==> src/rtl/hazard_pkg.sv <==
// Shared definitions for the ID-stage hazard/stall logic: FSM states,
// default register-specifier width and the legal load-use stall range.
package hazard_pkg;

    localparam int DEF_REG_ADDR_W      = 5;
    localparam int LOAD_USE_STALLS_MIN = 1;
    localparam int LOAD_USE_STALLS_MAX = 7;
    localparam int STALL_CNT_W         = 3;

    typedef enum logic {
        IDLE  = 1'b0,
        STALL = 1'b1
    } stallState_e;

endpackage

==> src/rtl/hazard_stall_controller_if.sv <==
// ID-stage hazard bus: register specifiers and pipeline status in from the
// datapath, hold/flush/bubble controls and stall statistics back out.
interface hazard_stall_controller_if
    import hazard_pkg::*;
#(
    parameter int REG_ADDR_W = DEF_REG_ADDR_W,
    parameter int CNT_W      = 16
);

    logic [REG_ADDR_W-1:0] IFIDRegrs;
    logic [REG_ADDR_W-1:0] IFIDRegrt;
    logic                  IFIDUseRs;
    logic                  IFIDUseRt;
    logic [REG_ADDR_W-1:0] IDEXRegrt;
    logic                  memRead;
    logic                  branchTaken;
    logic                  memBusy;

    logic                  controlMUX;
    logic                  IFIDRegHOLD;
    logic                  pcHOLD;
    logic                  IFIDFlush;
    logic                  IDEXHOLD;
    logic                  stallBusy;
    logic [CNT_W-1:0]      stallCount;

    // Pipeline datapath side.
    modport master (
        output IFIDRegrs, IFIDRegrt, IFIDUseRs, IFIDUseRt,
        output IDEXRegrt, memRead, branchTaken, memBusy,
        input  controlMUX, IFIDRegHOLD, pcHOLD, IFIDFlush,
        input  IDEXHOLD, stallBusy, stallCount
    );

    // Hazard controller side.
    modport slave (
        input  IFIDRegrs, IFIDRegrt, IFIDUseRs, IFIDUseRt,
        input  IDEXRegrt, memRead, branchTaken, memBusy,
        output controlMUX, IFIDRegHOLD, pcHOLD, IFIDFlush,
        output IDEXHOLD, stallBusy, stallCount
    );

endinterface

==> src/rtl/hazard_compare.sv <==
// Register-match logic: does a valid destination in a later stage collide with
// a source operand the ID instruction actually reads? Register 0 never matches
// because it is hardwired to zero. Shared with the forwarding unit.
module hazard_compare
    import hazard_pkg::*;
#(
    parameter int REG_ADDR_W = DEF_REG_ADDR_W
) (
    input  logic [REG_ADDR_W-1:0] srcRs,
    input  logic [REG_ADDR_W-1:0] srcRt,
    input  logic                  useRs,
    input  logic                  useRt,
    input  logic [REG_ADDR_W-1:0] dstReg,
    input  logic                  dstValid,
    output logic                  match
);

    logic dstNonZero;
    logic rsHit;
    logic rtHit;

    // Per-operand qualification; an rs+rt double hit still yields one match.
    always_comb begin
        dstNonZero = (dstReg != '0);
        rsHit      = useRs && (dstReg == srcRs);
        rtHit      = useRt && (dstReg == srcRt);
        match      = dstValid && dstNonZero && (rsHit || rtHit);
    end

endmodule

==> src/rtl/hazard_stall_controller.sv <==
// ID-stage load-use hazard controller. Inserts LOAD_USE_STALLS bubbles per
// load-use hazard, freezes the whole pipeline while data memory is busy and
// flushes IF/ID on a taken branch. Outputs are combinational so a hazard
// stalls in the very cycle it is seen; a saturating counter tallies bubbles.
module hazard_stall_controller
    import hazard_pkg::*;
#(
    parameter int REG_ADDR_W      = DEF_REG_ADDR_W,
    parameter int LOAD_USE_STALLS = 1,
    parameter int CNT_W           = 16
) (
    input  logic                      clk,
    input  logic                      rst_n,
    hazard_stall_controller_if.slave  hazIf
);

    // Elaboration-time guard: the 3-bit down-counter only covers 1..7 bubbles.
    generate
        if (LOAD_USE_STALLS < LOAD_USE_STALLS_MIN ||
            LOAD_USE_STALLS > LOAD_USE_STALLS_MAX) begin : gBadStallCount
            $error("hazard_stall_controller: LOAD_USE_STALLS out of range 1..7");
        end
    endgenerate

    localparam bit                   MULTI_STALL = (LOAD_USE_STALLS > 1);
    localparam logic [STALL_CNT_W-1:0] STALL_RELOAD = STALL_CNT_W'(LOAD_USE_STALLS - 1);

    stallState_e            stateQ;
    stallState_e            stateD;
    logic [STALL_CNT_W-1:0] cntQ;
    logic [STALL_CNT_W-1:0] cntD;
    logic [CNT_W-1:0]       stallCountQ;
    logic [CNT_W-1:0]       stallCountD;
    logic                   bubbleInserted;
    logic                   hazard;

    logic ctrlMuxRaw;
    logic ifidHoldRaw;
    logic pcHoldRaw;
    logic ifidFlushRaw;
    logic idexHoldRaw;

    // Saturating +1 for the performance counter; it must never wrap.
    function automatic logic [CNT_W-1:0] satIncrement(input logic [CNT_W-1:0] value);
        if (&value) begin
            return value;
        end
        return value + CNT_W'(1);
    endfunction

    hazard_compare #(
        .REG_ADDR_W (REG_ADDR_W)
    ) uCompare (
        .srcRs    (hazIf.IFIDRegrs),
        .srcRt    (hazIf.IFIDRegrt),
        .useRs    (hazIf.IFIDUseRs),
        .useRt    (hazIf.IFIDUseRt),
        .dstReg   (hazIf.IDEXRegrt),
        .dstValid (hazIf.memRead),
        .match    (hazard)
    );

    // Next-state and control decode; memBusy beats branchTaken beats stalling.
    always_comb begin
        stateD         = stateQ;
        cntD           = cntQ;
        bubbleInserted = 1'b0;
        ctrlMuxRaw     = 1'b0;
        ifidHoldRaw    = 1'b0;
        pcHoldRaw      = 1'b0;
        ifidFlushRaw   = 1'b0;
        idexHoldRaw    = 1'b0;

        if (hazIf.memBusy) begin
            // Whole pipeline frozen; EX contents re-present next cycle.
            pcHoldRaw   = 1'b1;
            ifidHoldRaw = 1'b1;
            idexHoldRaw = 1'b1;
        end else if (hazIf.branchTaken) begin
            // ID instruction is wrong-path, so any pending stall is moot.
            ifidFlushRaw = 1'b1;
            ctrlMuxRaw   = 1'b1;
            stateD       = IDLE;
            cntD         = '0;
        end else begin
            unique case (stateQ)
                IDLE: begin
                    if (hazard) begin
                        ctrlMuxRaw     = 1'b1;
                        ifidHoldRaw    = 1'b1;
                        pcHoldRaw      = 1'b1;
                        bubbleInserted = 1'b1;
                        if (MULTI_STALL) begin
                            stateD = STALL;
                            cntD   = STALL_RELOAD;
                        end
                    end
                end
                STALL: begin
                    // The load has moved on; keep bubbling until cnt runs out.
                    ctrlMuxRaw     = 1'b1;
                    ifidHoldRaw    = 1'b1;
                    pcHoldRaw      = 1'b1;
                    bubbleInserted = 1'b1;
                    cntD           = cntQ - STALL_CNT_W'(1);
                    if (cntQ == STALL_CNT_W'(1)) begin
                        stateD = IDLE;
                    end
                end
                default: begin
                    stateD = IDLE;
                    cntD   = '0;
                end
            endcase
        end

        stallCountD = bubbleInserted ? satIncrement(stallCountQ) : stallCountQ;
    end

    // State, bubble down-counter and performance counter registers.
    always_ff @(posedge clk or negedge rst_n) begin
        if (!rst_n) begin
            stateQ      <= IDLE;
            cntQ        <= '0;
            stallCountQ <= '0;
        end else begin
            stateQ      <= stateD;
            cntQ        <= cntD;
            stallCountQ <= stallCountD;
        end
    end

    // Outputs forced low while reset is asserted, even if a hazard is present.
    always_comb begin
        hazIf.controlMUX  = rst_n && ctrlMuxRaw;
        hazIf.IFIDRegHOLD = rst_n && ifidHoldRaw;
        hazIf.pcHOLD      = rst_n && pcHoldRaw;
        hazIf.IFIDFlush   = rst_n && ifidFlushRaw;
        hazIf.IDEXHOLD    = rst_n && idexHoldRaw;
        hazIf.stallBusy   = rst_n && (stateQ == STALL);
        hazIf.stallCount  = rst_n ? stallCountQ : '0;
    end

endmodule
==> src/flat_wrapper.sv <==
// flat-port wrapper written by rule: the top's interface ports become plain ports
module hazard_stall_controller_flat import hazard_pkg::*;
#(
    parameter int REG_ADDR_W      = DEF_REG_ADDR_W,
    parameter int LOAD_USE_STALLS = 1,
    parameter int CNT_W           = 16
)
  (clk, rst_n, hazIf_IFIDRegrs, hazIf_IFIDRegrt, hazIf_IFIDUseRs, hazIf_IFIDUseRt, hazIf_IDEXRegrt, hazIf_memRead, hazIf_branchTaken, hazIf_memBusy, hazIf_controlMUX, hazIf_IFIDRegHOLD, hazIf_pcHOLD, hazIf_IFIDFlush, hazIf_IDEXHOLD, hazIf_stallBusy, hazIf_stallCount);
  hazard_stall_controller_if #(.REG_ADDR_W(REG_ADDR_W), .CNT_W(CNT_W)) hazIf_i ();
  input  logic clk;
  input  logic rst_n;
  input wire logic [$bits(hazIf_i.IFIDRegrs)-1:0] hazIf_IFIDRegrs;
  input wire logic [$bits(hazIf_i.IFIDRegrt)-1:0] hazIf_IFIDRegrt;
  input wire logic [$bits(hazIf_i.IFIDUseRs)-1:0] hazIf_IFIDUseRs;
  input wire logic [$bits(hazIf_i.IFIDUseRt)-1:0] hazIf_IFIDUseRt;
  input wire logic [$bits(hazIf_i.IDEXRegrt)-1:0] hazIf_IDEXRegrt;
  input wire logic [$bits(hazIf_i.memRead)-1:0] hazIf_memRead;
  input wire logic [$bits(hazIf_i.branchTaken)-1:0] hazIf_branchTaken;
  input wire logic [$bits(hazIf_i.memBusy)-1:0] hazIf_memBusy;
  output wire logic [$bits(hazIf_i.controlMUX)-1:0] hazIf_controlMUX;
  output wire logic [$bits(hazIf_i.IFIDRegHOLD)-1:0] hazIf_IFIDRegHOLD;
  output wire logic [$bits(hazIf_i.pcHOLD)-1:0] hazIf_pcHOLD;
  output wire logic [$bits(hazIf_i.IFIDFlush)-1:0] hazIf_IFIDFlush;
  output wire logic [$bits(hazIf_i.IDEXHOLD)-1:0] hazIf_IDEXHOLD;
  output wire logic [$bits(hazIf_i.stallBusy)-1:0] hazIf_stallBusy;
  output wire logic [$bits(hazIf_i.stallCount)-1:0] hazIf_stallCount;
  assign hazIf_i.IFIDRegrs = hazIf_IFIDRegrs;
  assign hazIf_i.IFIDRegrt = hazIf_IFIDRegrt;
  assign hazIf_i.IFIDUseRs = hazIf_IFIDUseRs;
  assign hazIf_i.IFIDUseRt = hazIf_IFIDUseRt;
  assign hazIf_i.IDEXRegrt = hazIf_IDEXRegrt;
  assign hazIf_i.memRead = hazIf_memRead;
  assign hazIf_i.branchTaken = hazIf_branchTaken;
  assign hazIf_i.memBusy = hazIf_memBusy;
  assign hazIf_controlMUX = hazIf_i.controlMUX;
  assign hazIf_IFIDRegHOLD = hazIf_i.IFIDRegHOLD;
  assign hazIf_pcHOLD = hazIf_i.pcHOLD;
  assign hazIf_IFIDFlush = hazIf_i.IFIDFlush;
  assign hazIf_IDEXHOLD = hazIf_i.IDEXHOLD;
  assign hazIf_stallBusy = hazIf_i.stallBusy;
  assign hazIf_stallCount = hazIf_i.stallCount;
  hazard_stall_controller #(.REG_ADDR_W(REG_ADDR_W), .LOAD_USE_STALLS(LOAD_USE_STALLS), .CNT_W(CNT_W)) u_core (.clk(clk), .rst_n(rst_n), .hazIf(hazIf_i));
endmodule
==> config.mk <==
export PLATFORM = asap7
export DESIGN_NAME = hazard_stall_controller_flat
export DESIGN_NICKNAME = d
export VERILOG_FILES = /design/src/rtl/hazard_pkg.sv /design/src/rtl/hazard_stall_controller_if.sv /design/src/rtl/hazard_compare.sv /design/src/rtl/hazard_stall_controller.sv /design/src/flat_wrapper.sv
export SDC_FILE = /design/constraint.sdc
export NUM_CORES = 1
export LEC_CHECK = 0
export BUFFER_PORTS_ARGS = -buffer_cell BUFx2_ASAP7_75t_R
export CORE_ASPECT_RATIO = 1.75
export CORE_MARGIN = 1.5
export CORE_UTILIZATION = 30
export CORNER = BC
export DETAILED_ROUTE_END_ITERATION = 10
export HOLD_SLACK_MARGIN = 6.0
export PLACE_DENSITY = 0.51
export SLEW_MARGIN = 20
export SYNTH_ARGS = -nofsm -noshare
export SYNTH_HDL_FRONTEND = slang
export SYNTH_SLANG_ARGS = --single-unit
==> constraint.sdc <==
# times in ps, capacitances in fF
create_clock -name clk -period 532 [get_ports clk]
set_input_delay 106.4 -clock clk [delete_from_list [all_inputs] [get_ports clk]]
set_output_delay 106.4 -clock clk [all_outputs]
set_load 5 [all_outputs]
==> asap7_excerpts/config.mk <==
# From asap7/config.mk (excerpt)
# A value set with ?= is a default, which the design's own settings replace.
export DONT_USE_CELLS          = *x1p*_ASAP7* *xp*_ASAP7*
export DONT_USE_CELLS          += SDF* ICG*
export IO_PLACER_H             ?= M4
export IO_PLACER_V             ?= M5
export PLACE_DENSITY ?= 0.60
export MIN_ROUTING_LAYER       ?= M2
export MIN_CLK_ROUTING_LAYER   ?= M4
export MAX_ROUTING_LAYER       ?= M7
==> asap7_excerpts/tech.lef <==
# From asap7/lef/asap7_tech_1x_201209.lef (excerpt)
LAYER M2
  TYPE ROUTING ;
  DIRECTION HORIZONTAL ;
  WIDTH 0.018 ;
  PITCH 0.045 0.036 ;
END M2
LAYER M3
  TYPE ROUTING ;
  DIRECTION VERTICAL ;
  PITCH 0.036 ;
  WIDTH 0.018 ;
END M3
LAYER M4
  TYPE ROUTING ;
  DIRECTION HORIZONTAL ;
  PITCH 0.048 ;
  WIDTH 0.024 ;
END M4
LAYER M5
  TYPE ROUTING ;
  DIRECTION VERTICAL ;
  PITCH 0.048 ;
  WIDTH 0.024 ;
END M5
LAYER M6
  TYPE ROUTING ;
  DIRECTION HORIZONTAL ;
  PITCH 0.064 ;
  WIDTH 0.032 ;
END M6
LAYER M7
  TYPE ROUTING ;
  DIRECTION VERTICAL ;
  PITCH 0.064 ;
  WIDTH 0.032 ;
  TYPE ROUTING ;
  DIRECTION VERTICAL ;
END M7
# From asap7/lef/asap7sc7p5t_28_R_1x_220121a.lef (excerpt)
SITE asap7sc7p5t
  CLASS CORE ;
  SIZE 0.054 BY 0.270 ;
END asap7sc7p5t
==> asap7_excerpts/setRC.tcl <==
# From asap7/setRC.tcl (excerpt)
# Resistance in kohm and capacitance in fF, per um of wire. Final timing uses extracted values instead.
set_layer_rc -layer M2 -resistance 4.62311E-02 -capacitance 1.84542E-01
set_layer_rc -layer M3 -resistance 3.63251E-02 -capacitance 1.53955E-01
set_layer_rc -layer M4 -resistance 2.03083E-02 -capacitance 1.89434E-01
set_layer_rc -layer M5 -resistance 1.93005E-02 -capacitance 1.71593E-01
set_layer_rc -layer M6 -resistance 1.18619E-02 -capacitance 1.76146E-01
set_layer_rc -layer M7 -resistance 1.25311E-02 -capacitance 1.47030E-01
set_wire_rc -signal -resistance 3.23151E-02 -capacitance 1.73323E-01
set_wire_rc -clock -resistance 5.13971E-02 -capacitance 1.44549E-01
==> asap7_excerpts/cells.lib <==
/* Parts of the Liberty data used for synthesis and timing (excerpt, values as in the source).
   Cells: for some kinds of gate, the type with the most total area after synthesis (run 1). Some
   cells of the worst setup path after layout (run 1) are included. Some of that path's arcs have
   their delay table, in full. The other tables are samples, cut to their first index points. All
   files have the units and conditions of the first. Other cells, attributes and tables are omitted.
   */
/* asap7/lib/NLDM/asap7sc7p5t_AO_RVT_FF_nldm_211120.lib.gz */
library (asap7sc7p5t_AO_RVT_FF_nldm_211120) {
  delay_model : table_lookup;
  capacitive_load_unit (1,ff);
  leakage_power_unit : "1pW";
  time_unit : "1ps";
  voltage_unit : "1V";
  nom_temperature : 0;
  nom_voltage : 0.77;
  operating_conditions (PVT_0P77V_0C) {
    process : 1;
    temperature : 0;
    voltage : 0.77;
  }
  lu_table_template (delay_template_7x7_x1) {
    variable_1 : input_net_transition;
    variable_2 : total_output_net_capacitance;
  }
  cell (AOI21x1_ASAP7_75t_R) {
    area : 0.11664;
    pin (Y) {
      direction : output;
      function : "(!A1 * !B) + (!A2 * !B)";
      max_capacitance : 23.04;
      timing () {
        related_pin : "A2";
        timing_sense : negative_unate;
        timing_type : combinational;
        cell_rise (delay_template_7x7_x1) {
          index_1 ("5, 10, 20, 40, 80, 160, 320");
          index_2 ("0.36, 0.72, 1.44, 2.88, 5.76, 11.52, 23.04");
          values ( \
            "6.61904, 7.57595, 9.43794, 13.1391, 20.4504, 35.0378, 64.2007", \
            "7.76555, 8.77546, 10.6628, 14.3608, 21.6687, 36.3202, 65.4578", \
            "9.39493, 10.5845, 12.7651, 16.7629, 24.143, 38.7732, 67.8957", \
            "11.7534, 13.1869, 15.8286, 20.4805, 28.7235, 43.594, 72.5818", \
            "15.2158, 17.0023, 20.3459, 26.1667, 36.0269, 52.7429, 82.5106", \
            "20.6427, 22.9044, 27.1395, 34.3163, 46.5634, 66.3428, 100.886", \
            "29.273, 32.1719, 37.6842, 47.0505, 62.379, 87.3435, 128.041" \
          );
        }
      }
    }
    pin (A1) {
      direction : input;
      capacitance : 1.23979;
    }
    pin (A2) {
      direction : input;
      capacitance : 1.08977;
    }
    pin (B) {
      direction : input;
      capacitance : 1.24162;
    }
  }
}
/* asap7/lib/NLDM/asap7sc7p5t_SIMPLE_RVT_FF_nldm_211120.lib.gz */
library (asap7sc7p5t_SIMPLE_RVT_FF_nldm_250407) {
  lu_table_template (delay_template_7x7) {
    variable_1 : input_net_transition;
    variable_2 : total_output_net_capacitance;
  }
  cell (AND2x2_ASAP7_75t_R) {
    area : 0.08748;
    cell_leakage_power : 91.3895;
    leakage_power () {
      value : 91.3895;
    }
    pin (Y) {
      direction : output;
      function : "(A * B)";
      max_capacitance : 92.16;
    }
    pin (A) {
      direction : input;
      capacitance : 0.565527;
    }
    pin (B) {
      direction : input;
      capacitance : 0.577011;
    }
  }
  cell (NOR2x1_ASAP7_75t_R) {
    area : 0.08748;
    pin (Y) {
      direction : output;
      function : "(!A * !B)";
      max_capacitance : 46.08;
      timing () {
        related_pin : "B";
        timing_sense : negative_unate;
        timing_type : combinational;
        cell_fall (delay_template_7x7) {
          index_1 ("5, 10, 20, 40, 80, 160, 320");
          index_2 ("0.72, 1.44, 2.88, 5.76, 11.52, 23.04, 46.08");
          values ( \
            "5.76459, 7.58798, 11.061, 17.8188, 31.1867, 57.8425, 111.108", \
            "7.09374, 9.07232, 12.5792, 19.3799, 32.7821, 59.4597, 112.744", \
            "8.81029, 11.4265, 15.6103, 22.5113, 35.9617, 62.696, 115.993", \
            "11.1162, 14.5169, 20.0074, 28.5541, 42.3803, 69.1332, 122.453", \
            "14.1667, 18.6409, 25.8586, 37.1815, 54.4579, 82.1005, 135.469", \
            "18.2503, 24.149, 33.5791, 48.4299, 71.3225, 106.142, 161.47", \
            "23.5388, 31.4111, 43.8414, 63.4648, 93.5587, 139.744, 209.659" \
          );
        }
      }
    }
    pin (A) {
      direction : input;
      capacitance : 1.08944;
    }
    pin (B) {
      direction : input;
      capacitance : 1.10419;
    }
  }
  cell (XNOR2x2_ASAP7_75t_R) {
    area : 0.16038;
    cell_leakage_power : 154.365;
    leakage_power () {
      value : 154.365;
    }
    pin (Y) {
      direction : output;
      function : "(A * B) + (!A * !B)";
      max_capacitance : 92.16;
    }
    pin (A) {
      direction : input;
      capacitance : 1.08224;
    }
    pin (B) {
      direction : input;
      capacitance : 1.01434;
    }
  }
}
/* asap7/lib/NLDM/asap7sc7p5t_SEQ_RVT_FF_nldm_220123.lib */
library (asap7sc7p5t_SEQ_RVT_FF_nldm_220123) {
  power_lut_template (passive_power_template_7x1) {
    variable_1 : input_transition_time;
  }
  cell (DFFASRHQNx1_ASAP7_75t_R) {
    area : 0.37908;
    leakage_power () {
      value : 190.671;
    }
    pin (QN) {
      direction : output;
      function : "IQN";
      max_capacitance : 46.08;
    }
    pin (CLK) {
      direction : input;
      capacitance : 0.503152;
      internal_power () {
        when : "(!D * !RESETN * !SETN * !QN)";
        rise_power (passive_power_template_7x1) {
          index_1 ("5, 10");
          values ( \
            "0.3345, 0.32966" \
          );
        }
      }
    }
    pin (D) {
      direction : input;
      capacitance : 0.623429;
    }
    pin (RESETN) {
      direction : input;
      capacitance : 0.802909;
    }
    pin (SETN) {
      direction : input;
      capacitance : 1.16446;
    }
    ff (IQN,IQNN) {
      clear : "!SETN";
      clocked_on : "CLK";
      next_state : "!D";
      preset : "!RESETN";
    }
  }
}
Yosys cells after proc, flatten, opt, wreduce, memory -nomap -nowiden
Cells that the tools add are included.
Widths: inputs -> output; s select.
{"block": "classes", "n_addsub": 2, "multipliers": 0, "div": 0, "magnitude_cmp": 0, "n_eq_ne": 4, "shifts": 0, "n_mux": 18, "bitwise_logic": 2, "reduce_logical": 15}
{"operator": "$mux 16", "count": 2}
{"operator": "$add 16x1->16 const B", "count": 1}
{"operator": "$reduce_and 16->1", "count": 1}
{"operator": "$mux 1", "count": 13}
{"operator": "$eq 5x5->1", "count": 2}
{"operator": "$logic_and 1x1->1", "count": 9}
{"operator": "$mux 3", "count": 2}
{"operator": "$reduce_bool 5->1", "count": 1}
{"operator": "$reduce_and 2->1", "count": 2}
{"operator": "$eq 3x1->1 const B", "count": 1}
{"operator": "$sub 3x1->3 const B", "count": 1}
{"operator": "$ne 2x2->1 const B", "count": 1}
{"operator": "$not 1->1", "count": 2}
{"operator": "$pmux 1 s2", "count": 1}
{"operator": "$reduce_bool 2->1", "count": 1}
{"operator": "$logic_or 1x1->1", "count": 1}
{"block": "word_totals", "register_bits": 20, "latch_bits": 0, "ramBits": 0, "mem_bits_ro": 0, "in_bits": 22, "memories": 0}

Longest topological paths before layout
Gate-level depths: netlist (run 1).
{"block": "depth", "depth_word": 9, "ltp_mapped": 7, "depth_no_buf": 6}

Modules after synthesis
A second synthesis (run 1) with hierarchy kept.
{"block": "hier_totals", "cells_unflattened": 144, "area_unflattened_um2": 19.989}
{"module": "hazard_stall_controller", "n_inst": 1, "cells_each": 128, "area_each_um2": 17.773}
{"module": "hazard_compare", "n_inst": 1, "cells_each": 16, "area_each_um2": 2.216}

Worst setup path after synthesis (run 1)
Ideal clock, no wire load.
{"block": "synth_path", "path_type": "in2out", "startpoint": "input port hazIf_IFIDRegrt[0]", "endpoint": "output port hazIf_pcHOLD", "arrival_time_ps": 244.5, "slack_ps": 181.1, "path_stages": 7, "cell_sequence": "XNOR2x2 AND4x1 AO33x2 AOI21x1 NOR2x1 OA21x2 BUFx2"}
{"block": "synth_between", "elab_chain_len": 9}
{"item": "from (decl)", "line": "flat_wrapper.sv:13", "source": "input wire logic [$bits(hazIf_i.IFIDRegrt)-1:0] hazIf_IFIDRegrt;"}
{"item": "$eq 5x5->1", "line": "hazard_compare.sv:26", "source": "rtHit = useRt && (dstReg == srcRt);"}
{"item": "$logic_and 1x1->1", "line": "hazard_compare.sv:26"}
{"item": "$logic_or 1x1->1", "line": "hazard_compare.sv:27", "source": "match = dstValid && dstNonZero && (rsHit || rtHit);"}
{"item": "$logic_and 1x1->1", "line": "hazard_compare.sv:27"}
{"item": "$mux 1"}
{"item": "$pmux 1 s2"}
{"item": "$mux 1 (2 in series)"}
{"item": "$logic_and 1x1->1"}
{"item": "to (decl)", "line": "flat_wrapper.sv:22", "source": "output wire logic [$bits(hazIf_i.pcHOLD)-1:0] hazIf_pcHOLD;"}
Every way passes these cells.

Worst setup path in the final report (run 1)
{"block": "layout_path", "startpoint": "input port hazIf_IDEXRegrt[4]", "endpoint": "output port hazIf_IFIDRegHOLD"}
{"block": "layout_between", "elab_chain_len": 9, "word_cells_on_any_way": 13, "classes_between": "2 x eq/ne; 4 x mux; 7 x reduce/logical"}
{"item": "from (decl)", "line": "flat_wrapper.sv:16", "source": "input wire logic [$bits(hazIf_i.IDEXRegrt)-1:0] hazIf_IDEXRegrt;"}
{"item": "$eq 5x5->1 (on tied branches)", "line": "hazard_compare.sv:25, hazard_compare.sv:26"}
{"item": "$logic_and 1x1->1 (on tied branches)", "line": "hazard_compare.sv:25, hazard_compare.sv:26"}
{"item": "$logic_or 1x1->1", "line": "hazard_compare.sv:27"}
{"item": "$logic_and 1x1->1 *", "line": "hazard_compare.sv:27"}
{"item": "$mux 1 *", "line": "hazard_stall_controller.sv:88", "source": "if (hazard) begin"}
{"item": "$pmux 1 s2 *", "line": "hazard_stall_controller.sv:86", "source": "unique case (stateQ)"}
{"item": "$mux 1 *", "line": "hazard_stall_controller.sv:79", "source": "end else if (hazIf.branchTaken) begin"}
{"item": "$mux 1 *", "line": "hazard_stall_controller.sv:74", "source": "if (hazIf.memBusy) begin"}
{"item": "$logic_and 1x1->1 *", "line": "hazard_stall_controller.sv:136", "source": "hazIf.IFIDRegHOLD = rst_n && ifidHoldRaw;"}
{"item": "to (decl)", "line": "flat_wrapper.sv:21", "source": "output wire logic [$bits(hazIf_i.IFIDRegHOLD)-1:0] hazIf_IFIDRegHOLD;"}
Every way passes the cells marked *; elsewhere a longest branch is shown, timed or not.

Use of the excerpt's cells after synthesis (run 1)
{"cell": "DFFASRHQNx1", "count": 20, "area_um2": 7.582}
{"cell": "XNOR2x2", "count": 16, "area_um2": 2.566}
{"cell": "AND2x2", "count": 20, "area_um2": 1.750}
{"cell": "NOR2x1", "count": 11, "area_um2": 0.962}
{"cell": "AOI21x1", "count": 4, "area_um2": 0.467}
{"cell": "other types (22)", "count": 79, "area_um2": 6.867}
{"cell": "total", "count": 150, "area_um2": 20.193}

Cell delays on the worst setup path of the routed design (run 1)
With extracted wires. A load is pins plus wire; the timer also models wire resistance, so a delay can differ from the table's value at that load.
{"block": "layout_path_start", "path_type": "in2out", "input_arrival_ps": 106.4}
{"cell": "BUFx2", "pins": "A->Y", "edge_in_out": "rise->rise", "input_wire_delay_ps": 0.1, "input_transition_ps": 0.2, "fanout": 3, "load_fF": 3.14, "cell_delay_ps": 13.9, "out_arrival_ps": 120.4}
{"cell": "XNOR2x2", "pins": "A->Y", "edge_in_out": "rise->fall", "input_wire_delay_ps": 0.2, "input_transition_ps": 12.6, "fanout": 1, "load_fF": 0.91, "cell_delay_ps": 25.5, "out_arrival_ps": 146.2}
{"cell": "AND4x1", "pins": "C->Y", "edge_in_out": "fall->fall", "input_wire_delay_ps": 0.1, "input_transition_ps": 7.2, "fanout": 1, "load_fF": 0.55, "cell_delay_ps": 11.8, "out_arrival_ps": 158.1}
{"cell": "AO33x2", "pins": "A2->Y", "edge_in_out": "fall->fall", "input_wire_delay_ps": 0.0, "input_transition_ps": 5.5, "fanout": 3, "load_fF": 2.75, "cell_delay_ps": 31.7, "out_arrival_ps": 189.8}
{"cell": "AOI21x1", "pins": "A2->Y", "edge_in_out": "fall->rise", "input_wire_delay_ps": 0.3, "input_transition_ps": 14.7, "fanout": 3, "load_fF": 2.79, "cell_delay_ps": 15.2, "out_arrival_ps": 205.3}
{"cell": "NOR2x1", "pins": "B->Y", "edge_in_out": "rise->fall", "input_wire_delay_ps": 0.2, "input_transition_ps": 25.8, "fanout": 2, "load_fF": 1.46, "cell_delay_ps": 12.3, "out_arrival_ps": 217.9}
{"cell": "OA21x2", "pins": "A2->Y", "edge_in_out": "fall->fall", "input_wire_delay_ps": 0.1, "input_transition_ps": 17.8, "fanout": 2, "load_fF": 1.23, "cell_delay_ps": 20.2, "out_arrival_ps": 238.2}
{"cell": "BUFx2", "pins": "A->Y", "edge_in_out": "fall->fall", "input_wire_delay_ps": 0.1, "input_transition_ps": 8.9, "fanout": 1, "load_fF": 5.17, "cell_delay_ps": 19.6, "out_arrival_ps": 257.9}
{"block": "layout_capture", "arrival_time_ps": 258.5, "t_required_ps": 425.6, "slack_ps": 167.1}

==> run summary, run 1 <==
Outcome -> completed
R2R setup slack -> 290 ps
Combinational group share of total power -> 37.6%
Layout area overhead -> 30.69%
Initial DRC count -> 31
DRC viols -> 0
Clock Latency Late Sink -> 34 ps
First-pass GRT wire length -> 673 µm
Global route overflow -> 0
Syn avg cell area -> 0.1346 µm²
CP Capture Point -> hazIf_IFIDRegHOLD
Vias per cell -> 4.903
Setup Skew -> 2.834 ps
Die Area -> 127.5 µm²
Leading area contributor after synthesis -> DFFASRHQNx1
Top-area cell type share of the netlist area -> 37.55%
Crit path top cell by count -> BUFx2
Peak supply drop -> 1.205 mV
Tot Pwr -> 0.0001473 W
Post-CTS setup buffer count -> 0
CTS Root Buffer Type -> BUFx2
Worst Path Buf+Inv -> 2
Antenna-violating nets left -> 0
Synth area leaders -> DFFASRHQNx1 (38%), XNOR2x2 (13%), AND2x2 (8.7%)
Post-synth ARST share -> 100.0%
Synth Register Bits -> 20
CP startpoint -> hazIf_IDEXRegrt[4]
Delay-heaviest family, CP -> compound AO/OA/AOI/OAI gates
Net Sw Power -> 0.00005371 W
Crit Path Max Fanout -> 3
Longest Clk Path Bufs -> 2
# IOs -> 44
TritonCTS Buffers -> 3
Synth Cell Area -> 20.19 µm²
Crit path largest cell delay -> 32 ps
Endpoint type of the worst setup path -> output pin
Warnings from Yosys -> 1
Post-synthesis sequential area ratio -> 37.55%
CP cell instances -> BUFx2, XNOR2x2, AND4x1, AO33x2, AOI21x1, NOR2x1, OA21x2, BUFx2
Worst path depth -> 8
Most numerous cell in the Yosys netlist -> INVx1
LEAKAGE -> 14.53 nW
Post-route setup TNS -> 0 ps
Crit start category -> primary input
Number of global-route vias before repair -> 1,410
Worst path arrival time -> 258 ps
Final period utilization -> 68.59%
Fin util -> 40.71%
Die Span Y -> 13.85 µm
Worst-Margin Slew -> 116.5 ps
Starting Density -> 31.15%
Total global-route track usage -> 4.042%
Min Tclk post-route -> 364.9 ps
GPL Wtd Cong -> 0.5210
Port bufs -> 43
Worst slack at placement -> 167.8 ps
Largest net degree at the start of global routing -> 42
Total number of H-tree levels -> 1
Die width -> 9.201 µm
CP Data Required Time -> 426 ps
Largest family of logic cells by synthesized area -> simple AND/OR/NAND/NOR gates
Total Wirelength -> 406 µm
FF-to-FF path depth -> 6
Post-Place Cells -> 285
Clk pwr share -> 22.8%
CTS tree -> built
Peak Freq -> 2741 MHz
Resize count post-CTS -> 0
Number of library cell types mapped by synthesis -> 27
Simple-gate portion of the synthesized area -> 26.64%
Worst setup margin -> 167.1 ps
Cell internal pwr -> 0.00009354 W
Ys flop type -> DFFASRHQNx1
Reg-to-Reg End -> u_core.stallCountQ[7]
RSZ-0062 raised after global routing -> no
CTS clk-pin slew, worst paths -> 24 ps
Post-synthesis compound-gate area fraction -> 11.19%
Row count -> 39
Clock sink total -> 20
Hold WC Path Type -> register to register
Adder-cell share of the synthesized area -> 0%
Mean routed wirelength per cell -> 1.405 µm
Setup-failing EPs final -> 0
R2R Path Start -> u_core.stallCountQ[0]
Most common library cells after synthesis -> INVx1 (24), AND2x2 (20), DFFASRHQNx1 (20), XNOR2x2 (16), NOR2x1 (11)
Non-filler cells, final -> 289
ANT cells -> 0
# Max-Cap Violations -> 0
DP HPWL -> 342.1 µm
Drt pass-1 iters -> 4
Power density cells -> 5580 nW/µm²
Slew headroom -> 63.60%
Layout cell share with drive strength beyond 1 -> 46.45%
Final Hold Viols -> 0
Cts hold-fix bufs -> 0
Core Region -> 64.82 µm²
Switching Share -> 36.47%
Post-Syn Instances -> 150
Pins Over Slew Limit -> 0
Slowest cell on crit path -> AO33x2
CP Class -> primary input to output pin
Vias -> 1,417
Xor-xnor portion of the synthesized cell area -> 17.04%
Sequential share of power -> 39.7%
Fin nets -> 234
-- final cells by class --
cell class / count / area (µm²)
flip-flops and latches: 20 / 7.582
fillers: 359 / 38.43
clock buffers: 4 / 0.3937
repair buffers: 43 / 3.135
multi-input cells: 100 / 11.08
tie cells: 20 / 0.8748
well taps: 78 / 2.274
inverters: 24 / 1.050
-- state kept, by name, indices dropped and copies added, names as in the netlist --
register,flops
u_core.stallCountQ,16
u_core.stateQ,1
u_core.cntQ,3
-- power by group through the flow --
stage | sequential [W] | clock (W) | combinational (W)
CTS | 0.0000586 | 0.0000348 | 0.0000559
finish | 0.0000584 | 0.0000336 | 0.0000553
floorplan | 0.0000591 | 0 | 0.0000434
global placement | 0.0000600 | 0 | 0.0000557
global route | 0.0000592 | 0.0000365 | 0.0000585
detailed placement | 0.0000601 | 0 | 0.0000558
-- layout by cell type (no fill, tap or decap) --
master,netlist,routed
INVx1,24,24
XNOR2x2,16,16
AND4x2,3,3
BUFx8,0,1
AO21x1,5,5
BUFx2,4,46
NAND2x1,1,1
AND2x4,1,1
AO32x1,2,2
OA211x2,2,2
AND3x1,7,7
OR4x1,4,4
AO33x2,1,1
XNOR2x1,5,5
DFFASRHQNx1,20,20
AND4x1,2,2
AND3x2,2,2
OAI21x1,2,2
OR3x1,5,5
TIEHIx1,1,20
AND2x2,20,20
OR5x1,1,1
AO21x2,1,1
NOR2x1,11,11
OA21x2,4,4
OR3x2,1,1
AOI21x1,4,4
-- cell families (layout without fill, tap and decap cells) --
logic type,Yosys count,after routing
AND/OR/NAND/NOR,58,58
buffers and inverters,29,71
AO/OA/AOI/OAI,21,21
XOR/XNOR,21,21
flip-flops,20,20
other,1,20
-- metal layers --
layer | wire length (µm) | track usage (%) | vias up
M1 | - | - | 579
M2 | 149 | 8.074 | 751
M3 | 200 | 8.179 | 69
M4 | 40 | 1.942 | 18
M5 | 16 | 1.541 | 0
M6 | 0 | 0 | 0
M7 | 0 | 0 | -
-- how the worst min path moves through the flow --
| stage | depth (start not counted) | end | slack (ps) | from |
|---|---|---|---|---|
| after floorplan | 1 | u_core.stallCountQ[3] | 40 | u_core.stallCountQ[3] |
| after global placement | 1 | u_core.stallCountQ[10] | 43 | u_core.stallCountQ[10] |
| after detailed placement | 1 | u_core.stallCountQ[2] | 43 | u_core.stallCountQ[2] |
| after CTS | 1 | u_core.stallCountQ[2] | 43 | u_core.stallCountQ[2] |
| after global routing | 1 | u_core.stallCountQ[2] | 44 | u_core.stallCountQ[2] |
| final | 1 | u_core.stallCountQ[3] | 42 | u_core.stallCountQ[3] |
-- metrics by stage --
step / area (µm²) / hold slack [ps]
floorplan: 21.02 / 39.65
global placement: 26.00 / 42.62
detailed placement: 26.00 / 42.51
CTS: 26.39 / 42.70
global route: 26.39 / 44.01
finish: 26.39 / 42.14
(Power assumes the default switching activity.)
==> run 2: changes to the inputs <==
--- a/config.mk
+++ b/config.mk
@@ -12,7 +12,7 @@
 export CORNER = BC
 export DETAILED_ROUTE_END_ITERATION = 10
 export HOLD_SLACK_MARGIN = 6.0
-export PLACE_DENSITY = 0.51
+export PLACE_DENSITY = 0.53
 export SLEW_MARGIN = 20
 export SYNTH_ARGS = -nofsm -noshare
 export SYNTH_HDL_FRONTEND = slang
==> constraint.sdc (replaced) <==
# times in ps, capacitances in fF
create_clock -name clk -period 330 [get_ports clk]
set_input_delay 66 -clock clk [delete_from_list [all_inputs] [get_ports clk]]
set_output_delay 66 -clock clk [all_outputs]
set_load 5 [all_outputs]
==> run 2 against run 1 <==
  * Flip-flop and latch count did not move
  * First-iteration DRC count fell by 39%
  * Via count barely moved
  * Combinational power rose by 60%
  * Clock skew rose by 0.25 ps
  * Sequential share of layout area did not move
  * Design area did not move
  * Routed wire length did not move
  * Core utilization did not move
==> run summary, run 2 (same netlist as run 1, synthesis figures left out) <==
Outcome -> completed (unchanged)
Clock sink total -> 20 (unchanged)
Fill cell count -> 369 (was 359)
Longest Clk Path Bufs -> 2 (unchanged)
CTS Root Buffer Type -> BUFx2 (unchanged)
GPL Wtd Cong -> 0.5254 (was 0.5210)
Tot Pwr -> 0.0002372 W (was 0.0001473 W)
Die width -> 9.201 µm (unchanged)
CTS tree -> built (unchanged)
Total global-route track usage -> 4.042% (unchanged)
Pins Over Slew Limit -> 0 (unchanged)
Vias -> 1,418 (was 1,417)
Global route overflow -> 0 (unchanged)
Final Hold Viols -> 0 (unchanged)
Peak supply drop -> 1.733 mV (was 1.205 mV)
Hold WC Path Type -> register to register (unchanged)
Starting Density -> 31.15% (unchanged)
Total Wirelength -> 406 µm (unchanged)
Die Area -> 127.5 µm² (unchanged)
Hold_sp -> u_core.stallCountQ[6] (was u_core.stallCountQ[3])
CTS clk-pin slew, worst paths -> 25 ps (was 24 ps)
Clk pwr share -> 22.8% (about the same)
Largest net degree at the start of global routing -> 42 (unchanged)
Crit Path Max Fanout -> 3 (unchanged)
Worst-Margin Slew -> 116.7 ps (was 116.5 ps)
Post-DP Area -> 26.00 µm² (unchanged)
Switching Share -> 36.43% (was 36.47%)
FF-to-FF path depth -> 6 (unchanged)
Worst path arrival time -> 217 ps (was 258 ps)
Layout area overhead -> 30.69% (unchanged)
CP Class -> primary input to output pin (unchanged)
Final non-filler cell area -> 26.39 µm² (unchanged)
Combinational group share of total power -> 37.4% (was 37.6%)
Initial DRC count -> 19 (was 31)
LEAKAGE -> 14.53 nW (unchanged)
Reg-to-Reg End -> u_core.stallCountQ[7] (unchanged)
Die Span Y -> 13.85 µm (unchanged)
Most frequent cells in the layout -> BUFx2 (46), INVx1 (24), AND2x2 (20), DFFASRHQNx1 (20), TIEHIx1 (20) (unchanged)
Cts hold-fix bufs -> 0 (unchanged)
First-pass GRT wire length -> 673 µm (unchanged)
# Max-Cap Violations -> 0 (unchanged)
Post-CTS setup buffer count -> 0 (unchanged)
Resize count post-CTS -> 0 (unchanged)
Most flop-heavy register -> u_core.stallCountQ (unchanged)
Largest registers -> u_core.stallCountQ (16), u_core.cntQ (3), u_core.stateQ (1) (unchanged)
Row count -> 39 (unchanged)
Min Tclk post-route -> 283.1 ps
DRC viols -> 0 (unchanged)
Clock Latency Late Sink -> 34 ps (about the same)
Largest register FFs -> 16 (unchanged)
Antenna-violating nets left -> 0 (unchanged)
Slew headroom -> 63.53% (was 63.60%)
Peak Freq -> 3533 MHz
TritonCTS Buffers -> 3 (unchanged)
Layout cell share with drive strength beyond 1 -> 46.45% (unchanged)
ANT cells -> 0 (unchanged)
Sequential share of power -> 39.8% (was 39.7%)
R2R Path Start -> u_core.stallCountQ[0] (unchanged)
Net Sw Power -> 0.00008643 W (was 0.00005371 W)
RSZ-0062 raised after global routing -> no (unchanged)
Core Region -> 64.82 µm² (unchanged)
Number of global-route vias before repair -> 1,445 (was 1,410)
Post-route setup TNS -> 0 ps (unchanged)
Vias per cell -> 4.907 (was 4.903)
Hold path cells -> 1 (unchanged)
# IOs -> 44 (unchanged)
Fin nets -> 234 (unchanged)
CP startpoint -> hazIf_IDEXRegrt[2] (was hazIf_IDEXRegrt[4])
R2R setup slack -> 87 ps (was 290 ps)
Power density cells -> 8989 nW/µm² (was 5580 nW/µm²)
Total number of H-tree levels -> 1 (unchanged)
Port bufs -> 43 (unchanged)
Endpoint type of the worst setup path -> output pin (unchanged)
Setup-failing EPs final -> 0 (unchanged)
CP Data Required Time -> 264 ps (was 426 ps)
Final period utilization -> 85.77%
Hold-critical path endpoint -> u_core.stallCountQ[6] (was u_core.stallCountQ[3])
Mean routed wirelength per cell -> 1.405 µm (unchanged)
Leading cell type in the layout, fill and taps excluded -> BUFx2 (unchanged)
Crit start category -> primary input (unchanged)
DP HPWL -> 344.3 µm (was 342.1 µm)
Cell internal pwr -> 0.0001508 W (was 0.00009354 W)
Drt pass-1 iters -> 3 (was 4)
Setup Skew -> 3.086 ps (was 2.834 ps)
## run 2: cell counts in the layout (fill, tap and decap cells not counted)
No cell type changed its count.
## run 2: power by group through the flow
stage               combinational, W  clock [W]  sequential, W
floorplan                  0.0000700          0      0.0000953
global placement           0.0000895          0      0.0000971
detailed placement         0.0000898          0      0.0000970
CTS                        0.0000900  0.0000559      0.0000946
global route               0.0000942  0.0000581      0.0000954
finish                     0.0000887  0.0000541      0.0000945
## run 2: worst max-delay path, cell delays in order
cell,delay (ps)
BUFx2,14
XNOR2x2,26
AND4x1,11
AO33x2,32
AOI21x1,15
NOR2x1,12
OA21x2,20
BUFx2,20
## run 2: routing by layer
| layer | wire length [µm] | track usage [%] | vias to the layer above |
|---|---|---|---|
| M5 | 15 | 1.445 | 0 |
| M1 | - | - | 579 |
| M7 | 0 | 0 | - |
| M4 | 38 | 2.036 | 18 |
| M3 | 209 | 8.796 | 72 |
| M6 | 0 | 0 | 0 |
| M2 | 143 | 7.345 | 749 |
## run 2: worst max path at each step
stage                   endpoint  slack [ps]  depth (start not counted)
2_1_floorplan       hazIf_pcHOLD          60                          7
3_3_place_gp   hazIf_IFIDRegHOLD          47                          8
3_5_place_dp   hazIf_IFIDRegHOLD          46                          8
4_1_cts        hazIf_IFIDRegHOLD          46                          8
5_1_grt             hazIf_pcHOLD          41                          8
6_report            hazIf_pcHOLD          47                          8
## run 2: layout make-up
class                           count  area [µm²]  area share, %
Multi-Input combinational cell    100       11.08          41.99
Sequential cell                    20       7.582          28.73
Timing Repair Buffer               43       3.135          11.88
Tap cell                           78       2.274          8.619
Inverter                           24       1.050          3.978
Tie cell                           20      0.8748          3.315
Clock buffer                        4      0.3937          1.492
## run 2: through the flow
step           hold WS [ps]  std cells  utilization (%)  setup WS [ps]
2_1_floorplan         39.65        169                -          59.87
3_3_place_gp          41.88        285            40.10          46.57
3_5_place_dp          41.93        285            40.10          45.76
4_1_cts               42.24        289            40.71          45.63
5_1_grt               43.42        289            40.71          40.81
6_report              41.69        289            40.71          46.94
==> run 3: changes to the inputs <==
--- a/config.mk
+++ b/config.mk
@@ -10,10 +10,13 @@
 export CORE_MARGIN = 1.5
 export CORE_UTILIZATION = 30
 export CORNER = BC
+export CTS_BUF_LIST = BUFx2_ASAP7_75t_R BUFx4_ASAP7_75t_R BUFx8_ASAP7_75t_R
 export DETAILED_ROUTE_END_ITERATION = 10
 export HOLD_SLACK_MARGIN = 6.0
 export PLACE_DENSITY = 0.53
-export SLEW_MARGIN = 20
+export SLEW_MARGIN = 5
 export SYNTH_ARGS = -nofsm -noshare
 export SYNTH_HDL_FRONTEND = slang
+export SYNTH_HIERARCHICAL = 1
+export SYNTH_MINIMUM_KEEP_SIZE = 0
 export SYNTH_SLANG_ARGS = --single-unit
==> run 3 against run 2 <==
  * Hold slack got worse by 1.7 ps
  * Clock skew is 0.19 ps higher
  * Highest routed layer unchanged
  * Cell count is 2.1% lower
==> run summary, run 3 <==
Post-synth ARST share -> 100.0% (unchanged)
Longest Clk Path Bufs -> 2 (unchanged)
Cts hold-fix bufs -> 0 (unchanged)
Peak supply drop -> 1.541 mV (was 1.733 mV)
Fill cell count -> 353 (was 369)
Post-synthesis sequential area ratio -> 37.93% (was 37.55%)
Syn avg cell area -> 0.1388 µm² (was 0.1346 µm²)
Non-filler cells, final -> 283 (was 289)
Synth Cell Area -> 19.99 µm² (was 20.19 µm²)
Post-DP Area -> 25.72 µm² (was 26.00 µm²)
TritonCTS Buffers -> 3 (unchanged)
Worst Path Buf+Inv -> 3 (was 2)
Starting Density -> 30.84% (was 31.15%)
Initial DRC count -> 25 (was 19)
Most flop-heavy register -> u_core/stallCountQ (was u_core.stallCountQ)
FF-to-FF path depth -> 5 (was 6)
Slew headroom -> 63.93% (was 63.53%)
Top-area cell type share of the netlist area -> 37.93% (was 37.55%)
ANT cells -> 0 (unchanged)
CTS tree -> built (unchanged)
Fin nets -> 228 (was 234)
CTS clk-pin slew, worst paths -> 27 ps (was 25 ps)
Worst slack at placement -> 40.43 ps (was 45.76 ps)
Warnings from Yosys -> 34 (was 1)
LEAKAGE -> 14.39 nW (was 14.53 nW)
Delay-heaviest family, CP -> compound AO/OA/AOI/OAI gates (unchanged)
Largest registers -> u_core/stallCountQ (16), u_core/cntQ (3), u_core/stateQ (1) (was u_core.stallCountQ (16), u_core.cntQ (3), u_core.stateQ (1))
Post-route setup TNS -> 0 ps (unchanged)
Worst path arrival time -> 222 ps (was 217 ps)
Hold WC Path Type -> register to register (unchanged)
Ys flop type -> DFFASRHQNx1 (unchanged)
Setup Skew -> 3.273 ps (was 3.086 ps)
RSZ-0062 raised after global routing -> no (unchanged)
Antenna-violating nets left -> 0 (unchanged)
Total number of H-tree levels -> 1 (unchanged)
Endpoint type of the worst setup path -> output pin (unchanged)
Synth area leaders -> DFFASRHQNx1 (38%), XNOR2x2 (13%), AND2x2 (8.8%) (was DFFASRHQNx1 (38%), XNOR2x2 (13%), AND2x2 (8.7%))
Power density cells -> 8742 nW/µm² (was 8989 nW/µm²)
Worst-Margin Slew -> 115.4 ps (was 116.7 ps)
Clock Latency Late Sink -> 35 ps (was 34 ps)
Final Hold Viols -> 0 (unchanged)
Row count -> 39 (unchanged)
Drt pass-1 iters -> 4 (was 3)
Number of global-route vias before repair -> 1,336 (was 1,445)
Total Wirelength -> 384 µm (was 406 µm)
Pins Over Slew Limit -> 0 (unchanged)
# IOs -> 44 (unchanged)
Synth Register Bits -> 20 (unchanged)
Largest register FFs -> 16 (unchanged)
Crit path top cell by count -> BUFx2 (unchanged)
CTS Root Buffer Type -> BUFx2 (unchanged)
Most numerous cell in the Yosys netlist -> INVx1 (unchanged)
Die Span Y -> 13.80 µm (was 13.85 µm)
Min Tclk post-route -> 287.6 ps (was 283.1 ps)
Die width -> 9.170 µm (was 9.201 µm)
Layout area overhead -> 30.13% (was 30.69%)
Peak Freq -> 3477 MHz (was 3533 MHz)
DRC viols -> 0 (unchanged)
Resize count post-CTS -> 0 (unchanged)
Vias -> 1,376 (was 1,418)
Crit path largest cell delay -> 22 ps (was 32 ps)
Core Region -> 64.82 µm² (unchanged)
Total global-route track usage -> 3.774% (was 4.042%)
Clock sink total -> 20 (unchanged)
Most common library cells after synthesis -> INVx1 (21), AND2x2 (20), DFFASRHQNx1 (20), XNOR2x2 (16) (was INVx1 (24), AND2x2 (20), DFFASRHQNx1 (20), XNOR2x2 (16), NOR2x1 (11))
Setup-failing EPs final -> 0 (unchanged)
Mean routed wirelength per cell -> 1.357 µm (was 1.405 µm)
Worst path depth -> 9 (was 8)
Hold path cells -> 1 (unchanged)
Die Area -> 126.5 µm² (was 127.5 µm²)
Post-CTS setup buffer count -> 0 (unchanged)
CP Class -> primary input to output pin (unchanged)
DP HPWL -> 312.2 µm (was 344.3 µm)
Leading area contributor after synthesis -> DFFASRHQNx1 (unchanged)
Final period utilization -> 87.14% (was 85.77%)
Layout cell share with drive strength beyond 1 -> 45.85% (was 46.45%)
Number of library cell types mapped by synthesis -> 28 (was 27)
Leading cell type in the layout, fill and taps excluded -> BUFx2 (unchanged)
Largest net degree at the start of global routing -> 42 (unchanged)
# Max-Cap Violations -> 0 (unchanged)
Crit Path Max Fanout -> 3 (unchanged)
Most frequent cells in the layout -> BUFx2 (46), INVx1 (21), AND2x2 (20), DFFASRHQNx1 (20), TIEHIx1 (20) (was BUFx2 (46), INVx1 (24), AND2x2 (20), DFFASRHQNx1 (20), TIEHIx1 (20))
Port bufs -> 43 (unchanged)
CP Data Required Time -> 264 ps (about the same)
CP cell instances -> BUFx2, XNOR2x2, AND4x1, AND3x1, OA211x2, INVx1, AOI21x1, OA21x2, BUFx2 (was BUFx2, XNOR2x2, AND4x1, AO33x2, AOI21x1, NOR2x1, OA21x2, BUFx2)
Vias per cell -> 4.862 (was 4.907)
First-pass GRT wire length -> 629 µm (was 673 µm)
Post-Place Cells -> 279 (was 285)
Outcome -> completed (unchanged)
Post-Syn Instances -> 144 (was 150)
GPL Wtd Cong -> 0.5510 (was 0.5254)
Worst hold margin -> 39.94 ps (was 41.69 ps)
Slowest cell on crit path -> OA211x2 (was AO33x2)
Global route overflow -> 0 (unchanged)
Final non-filler cell area -> 26.01 µm² (was 26.39 µm²)
Worst setup margin -> 42.42 ps (was 46.94 ps)
Crit start category -> primary input (unchanged)
-- run 3: metrics by stage --
step | utilization (%) | total power, W
6_report | 40.13 | 0.0002274
5_1_grt | 40.13 | 0.0002378
4_1_cts | 40.13 | 0.0002304
3_5_place_dp | 39.68 | 0.0001865
3_3_place_gp | 39.68 | 0.0001867
2_1_floorplan | - | 0.0001663
-- run 3: power breakdown --
group | switching (W) | internal (W)
combinational | 0.0000413 | 0.0000420
sequential | 0.0000135 | 0.0000865
clock | 0.0000300 | 0.0000141
-- run 3: worst register-to-register path, stage by stage (launching register included) --
cell and delay [ps]:
DFFASRHQNx1 58, OR4x2 44, OR4x1 34, NAND2x1 22, OR3x2 22, XNOR2x1 16
-- run 3: final timing paths --
check	startpoint	end	slack, ps
worst max-delay path	hazIf_IDEXRegrt[4]	hazIf_IFIDRegHOLD	42
worst min-delay path	u_core/stallCountQ[15]	u_core/stallCountQ[15]	40
worst max register to register	u_core/stallCountQ[8]	u_core/stallCountQ[2]	123
worst min register to register	u_core/stallCountQ[15]	u_core/stallCountQ[15]	40
max in group asynchronous	rst_n	u_core/cntQ[0]	257
min in group asynchronous	rst_n	u_core/stallCountQ[2]	42
-- run 3: layout make-up --
| type | count | area (µm²) | area share, % |
|---|---|---|---|
| Tie cell | 20 | 0.8748 | 3.363 |
| Inverter | 21 | 0.9185 | 3.531 |
| Clock inverter | 1 | 0.07290 | 0.2803 |
| Clock buffer | 3 | 0.2187 | 0.8408 |
| Multi-Input combinational cell | 97 | 10.94 | 42.04 |
| Timing Repair Buffer | 43 | 3.135 | 12.05 |
| Sequential cell | 20 | 7.582 | 29.15 |
| Tap cell | 78 | 2.274 | 8.744 |
-- run 3: logic make-up after synthesis --
group,after synthesis,share of synthesized area (%)
other cells,1,0.2188
flops,20,37.93
xor+xnor,21,17.21
buf+inv,26,7.148
compound gates,17,9.847
simple gates,59,27.64
-- run 3: metal layers --
metal / wire length [µm] / part of all wire (%) / GRT usage, %
M7: 0 / 0 / 0
M2: 145 / 38 / 7.566
M5: 15 / 3.9 / 2.006
M3: 178 / 46 / 7.008
M6: 0 / 0 / 0
M4: 45 / 12 / 2.056
